<file path="config.mk">
export PLATFORM = asap7
export DESIGN_NAME = bin_to_bcd_seq
export DESIGN_NICKNAME = d
export VERILOG_FILES = /design/src/rtl/bcd_pkg.sv /design/src/rtl/bcd_digit_adjust.sv /design/src/rtl/bin_to_bcd_seq.sv
export SDC_FILE = /design/constraint.sdc
export NUM_CORES = 1
export LEC_CHECK = 0
export BUFFER_PORTS_ARGS = -buffer_cell BUFx2_ASAP7_75t_R
export CORE_UTILIZATION = 53
export CORNER = TC
export DETAILED_ROUTE_END_ITERATION = 7
export GPL_ROUTABILITY_DRIVEN = 0
export PLACE_DENSITY = 0.79
export SETUP_SLACK_MARGIN = 10.0
export SLEW_MARGIN = 20
export SYNTH_ARGS = -nofsm -noshare
export SYNTH_HDL_FRONTEND = slang
export SYNTH_SLANG_ARGS = --single-unit
export TNS_END_PERCENT = 5
</file>
<file path="constraint.sdc">
# times in ps, capacitances in fF
create_clock -name Clock -period 220 [get_ports Clock]
set_input_delay 0 -clock Clock [delete_from_list [all_inputs] [get_ports Clock]]
set_output_delay 0 -clock Clock [all_outputs]
set_load 1 [all_outputs]
</file>
<file path="src/rtl/bcd_pkg.sv">
// bcd_pkg: shared state encoding, BCD digit constants and range helper for bin_to_bcd_seq
package bcd_pkg;

  typedef enum logic [1:0] {
    IDLE  = 2'd0,
    SHIFT = 2'd1,
    DONE  = 2'd2
  } state_e;

  localparam int               BCD_DIGIT_W = 4;
  localparam logic [BCD_DIGIT_W-1:0] ADJ_THRESH = 4'd5;
  localparam logic [BCD_DIGIT_W-1:0] ADJ_ADD    = 4'd3;

  // 10^n as a constant function, used to reject DIGITS too small for IN_W at elaboration
  function automatic logic [63:0] pow10(input int n);
    logic [63:0] r;
    r = 64'd1;
    for (int i = 0; i < n; i++) r = r * 64'd10;
    return r;
  endfunction

endpackage

</file>
<file path="src/rtl/bcd_digit_adjust.sv">
// bcd_digit_adjust: double-dabble digit correction, adds 3 to a BCD digit that is 5 or more
module bcd_digit_adjust
  import bcd_pkg::*;
(
  input  logic [BCD_DIGIT_W-1:0] d_i,
  output logic [BCD_DIGIT_W-1:0] q_o
);

  // A digit >= 5 would exceed 9 after the upcoming doubling, so pre-correct it
  always_comb q_o = (d_i >= ADJ_THRESH) ? d_i + ADJ_ADD : d_i;

endmodule

</file>
<file path="src/rtl/bin_to_bcd_seq.sv">
// bin_to_bcd_seq: sequential shift-and-add-3 binary to BCD converter, one bit per clock; BCD_AUTO_RESTART_EN makes it free-run
module bin_to_bcd_seq
  import bcd_pkg::*;
#(
  parameter int IN_W   = 9,
  parameter int DIGITS = 3
) (
  input  logic                          Clock,
  input  logic                          Resetn,
  input  logic                          start,
  input  logic [IN_W-1:0]               bin,
  output logic                          busy,
  output logic                          done,
  output logic [BCD_DIGIT_W*DIGITS-1:0] bcd
);

  localparam int ACC_W = BCD_DIGIT_W * DIGITS;
  localparam int CNT_W = $clog2(IN_W + 1);
  localparam logic [CNT_W-1:0] CNT_LOAD = CNT_W'(IN_W);
  localparam logic [CNT_W-1:0] CNT_LAST = CNT_W'(1);

  if (pow10(DIGITS) <= ((64'd1 << IN_W) - 64'd1)) begin : g_range_err
    $error("bin_to_bcd_seq: DIGITS too small to hold the largest IN_W-bit value");
  end

  state_e            state_q;
  logic [IN_W-1:0]   shreg_q;
  logic [ACC_W-1:0]  acc_q;
  logic [ACC_W-1:0]  adj;
  logic [CNT_W-1:0]  cnt_q;
  logic              busy_q;
  logic              done_q;
  logic [ACC_W-1:0]  bcd_q;
  logic              go;

`ifdef BCD_AUTO_RESTART_EN
  assign go = 1'b1;
`else
  assign go = start;
`endif

  for (genvar k = 0; k < DIGITS; k++) begin : g_adj
    bcd_digit_adjust u_adj (
      .d_i(acc_q[k*BCD_DIGIT_W +: BCD_DIGIT_W]),
      .q_o(adj[k*BCD_DIGIT_W +: BCD_DIGIT_W])
    );
  end

  // Control FSM with datapath and registered busy/done/bcd outputs
  always_ff @(posedge Clock or negedge Resetn) begin
    if (!Resetn) begin
      state_q <= IDLE;
      shreg_q <= '0;
      acc_q   <= '0;
      cnt_q   <= '0;
      busy_q  <= 1'b0;
      done_q  <= 1'b0;
      bcd_q   <= '0;
    end else begin
      done_q <= 1'b0;
      case (state_q)
        IDLE: begin
          if (go) begin
            shreg_q <= bin;
            acc_q   <= '0;
            cnt_q   <= CNT_LOAD;
            busy_q  <= 1'b1;
            state_q <= SHIFT;
          end
        end
        SHIFT: begin
          {acc_q, shreg_q} <= {adj, shreg_q} << 1;
          cnt_q            <= cnt_q - 1'b1;
          if (cnt_q == CNT_LAST) state_q <= DONE;
        end
        DONE: begin
          bcd_q   <= acc_q;
          done_q  <= 1'b1;
          busy_q  <= 1'b0;
          state_q <= IDLE;
        end
        default: begin
          busy_q  <= 1'b0;
          state_q <= IDLE;
        end
      endcase
    end
  end

  assign busy = busy_q;
  assign done = done_q;
  assign bcd  = bcd_q;

endmodule

</file>
==> flow_summary.json <==
{
  "status": "complete, no violations",
  "fin_ws_ps": 4.61,
  "fin_nets": 328,
  "dr.pass1.iters": 2,
  "initial_core_util_pct": 55.9,
  "power.density_nw_per_um2": 30500,
  "cellLeakagePower_nw": 27.3,
  "cp-end-kind": "flip-flop",
  "worstPathRequired_ps": 258,
  "wl_per_cell_um": 1.59,
  "power.share.sequential_pct": 35.6,
  "track_usage_pct": 8.45,
  "ys_warn_count": 1,
  "synth.distinct_cells": 28,
  "grt_pass1_wl_um": 979,
  "synth_compound_area_share_pct": 23.9,
  "drtIter0Drc": 20,
  "crit_type": "flip-flop to flip-flop",
  "slew_viol_final": 0,
  "switchingPower_uw": 455,
  "intPower_uw": 753,
  "setup_violations": 0,
  "synth-xor-area-share_pct": 1.61,
  "hold_class": "input port to async pin",
  "ant_nets": 0,
  "fillers": 289,
  "post-route-drc-count": 0,
  "max_freq_mhz": 4640,
  "first_global_vias": 2140,
  "worst_path_max_delay_cell": "DFFASRHQNx1",
  "worstPathArrival_ps": 253,
  "cp_top_family": "flip-flops",
  "worst_ir_drop_vdd_v": 0.00668,
  "fin_skew_ps": 5.22,
  "cts_tree": "done",
  "cts_made_buffers": 5,
  "drv_cap": 0,
  "finalCriticalPeriod_ps": 215,
  "synth-simple-area-share_pct": 13.5,
  "num_antenna_cells": 0,
  "worst-path-buf-inv": 2,
  "rsz0062_at_grt": "yes",
  "overflow": 0,
  "wl_um": 587,
  "vias_per_cell": 6.31,
  "relSlewSlack_pct": 43.7,
  "core-area_um2": 55.1,
  "die_h_um": 9.62,
  "tightest_slew_ps": 180,
  "syn_avg_cell_area_um2": 0.148,
  "postSynthCellCount": 208,
  "path_cells": "BUFx3 -> BUFx6f -> OA211x2 -> XNOR2x1 -> OR2x2",
  "rows": 27,
  "drive_gt1_share_pct": 39.6,
  "cts_sinks": 41,
  "synth_fa_ha_area_share_pct": 0,
  "clock_path_buffers": 2,
  "total_power_mw": 1.21,
  "netlist_area_um2": 30.8,
  "ios": 26,
  "finalHoldViolCount": 0,
  "combPwrFrac_pct": 55.2,
  "fin_crit_sh_pct": 97.9,
  "syn_to_final_growth_pct": 28.5,
  "h-tree-depth": 2,
  "r2r_slack_ps": 5,
  "numPortBuffers": 25,
  "clockRootBuffer": "BUFx2",
  "slowest_delay_ps": 68,
  "synth_comb_area_leader": "compound AO/OA/AOI/OAI gates",
  "swShare_pct": 37.7,
  "ys_ff_latch": 41,
  "die_x_um": 9.62,
  "clock_latency_ps": 54,
  "place_hpwl_um": 360,
  "cp-start-kind": "flip-flop",
  "clkTransAtPathRegs_ps": 36,
  "dp_slack_ps": -8.91,
  "vias": 2336,
  "ys_seq_area_share_pct": 50.4,
  "pwr-share-clk_pct": 9.2,
  "path_max_fanout": 10,
  "dieArea_um2": 92.6,
  "grt_max_degree": 42
}
## power groups by stage
stage	Clock, mW	Combinational (mW)	Sequential (mW)
floorplan	0	0.510	0.413
global placement	0	0.564	0.437
detailed placement	0	0.571	0.439
CTS	0.112	0.655	0.429
global route	0.116	0.697	0.436
finish	0.111	0.666	0.430
## through the flow
step | util, % | area (um2) | setup TNS, ps | std cells | hold slack [ps]
finish | 71.9 | 39.6 | 0 | 370 | 6.27
global route | 71.9 | 39.6 | 0 | 370 | 7.95
CTS | 71.5 | 39.4 | 0 | 368 | 7.04
detailed placement | 64.3 | 35.4 | -62.0 | 323 | 23.6
global placement | 64.3 | 35.4 | -34.7 | 323 | 23.1
floorplan | - | 32.6 | 0 | 248 | -21.2
## placed cells by master, fill, tap and decap left out, types with 2 or more instances in the layout
master and instances:
AND2x4 2, AND3x1 3, AND4x1 5, AO21x1 13, AO32x1 3, AOI21x1 8, BUFx2 54, BUFx3 21
BUFx6f 5, DFFASRHQNx1 41, INVx1 31, INVx2 2, NAND2x1 14, NOR2x1 5, OA211x2 12, OA21x2 20
OAI21x1 6, OAI22x1 6, OR3x1 14, TIEHIx1 41, XNOR2x2 2
## final timing paths
check / start / endpoint / cells past startpoint
min in group Clock: start / acc_q[5] / 4
max in group asynchronous: Resetn / acc_q[9] / 3
worst max-delay path: state_q[1] / cnt_q[3] / 5
worst min-delay path: Resetn / shreg_q[4] / 3
worst min register to register: shreg_q[3] / shreg_q[3] / 1
worst max register to register: state_q[1] / cnt_q[3] / 5
## layer usage
layer	global-route usage (%)	wire, um	up-vias
M1	-	-	868
M2	17.8	197	1313
M3	18.1	307	141
M4	3.22	69	14
M5	2.08	13	0
M6	0	0	0
M7	0	0	-
## logic make-up (layout without fill, tap and decap cells)
family,count (synthesis),in the layout
AOI/OAI and AO/OA,67,69
xor gates and xnor gates,3,3
buffers and inverters,50,116
DFF,41,41
other,1,41
and+or+nand+nor,46,46
## synthesized netlist by cell type, drive strengths merged
library cell | number | area [um2]
TIEHI | 1 | 0.0437
OA21 | 19 | 1.94
XNOR2 | 3 | 0.496
DFFASRHQN | 41 | 15.5
AND2 | 3 | 0.321
BUF | 17 | 1.72
OR2 | 1 | 0.0875
AO21 | 13 | 1.14
AND3 | 3 | 0.262
AOI21 | 8 | 0.933
NAND2 | 15 | 1.31
OAI21 | 5 | 0.583
OAI22 | 6 | 0.875
NOR2 | 5 | 0.437
AND4 | 5 | 0.510
AO22 | 1 | 0.146
INV | 33 | 1.49
AO32 | 3 | 0.350
OR3 | 14 | 1.22
OA211 | 12 | 1.40
## timing repair
item | 4_1_cts | 5_1_grt
setup endpoints to repair | 25 | 25
pin swaps | 3 | 2
hold buffers | 22 | 0
endpoints found under the hold margin | 56 | 0
resized for setup | 10 | 0
setup buffers | 13 | 2
gates cloned | 3 | 0
## state kept, by name, indices dropped and copies added, names as in the netlist
signal   cells
bcd         12
cnt_q        4
busy         1
done         1
state_q      2
acc_q       12
shreg_q      9
## worst reg2reg max path: stages (launching register included)
cell and delay [ps]:
DFFASRHQNx1 68, BUFx3 30, BUFx6f 24, OA211x2 43
XNOR2x1 13, OR2x2 21
## area by class of cell
| cell class | count | area [um2] | area share (%) |
|---|---|---|---|
| Inverter | 33 | 1.49 | 3.76 |
| Multi-Input combinational cell | 118 | 12.3 | 31.2 |
| Sequential cell | 41 | 15.5 | 39.2 |
| Clock buffer | 7 | 0.612 | 1.55 |
| Tap cell | 54 | 1.57 | 3.98 |
| Timing Repair Buffer | 75 | 6.18 | 15.6 |
| Timing Repair inverter | 1 | 0.0583 | 0.147 |
| Tie cell | 41 | 1.79 | 4.53 |
(Power assumes the default switching activity.)
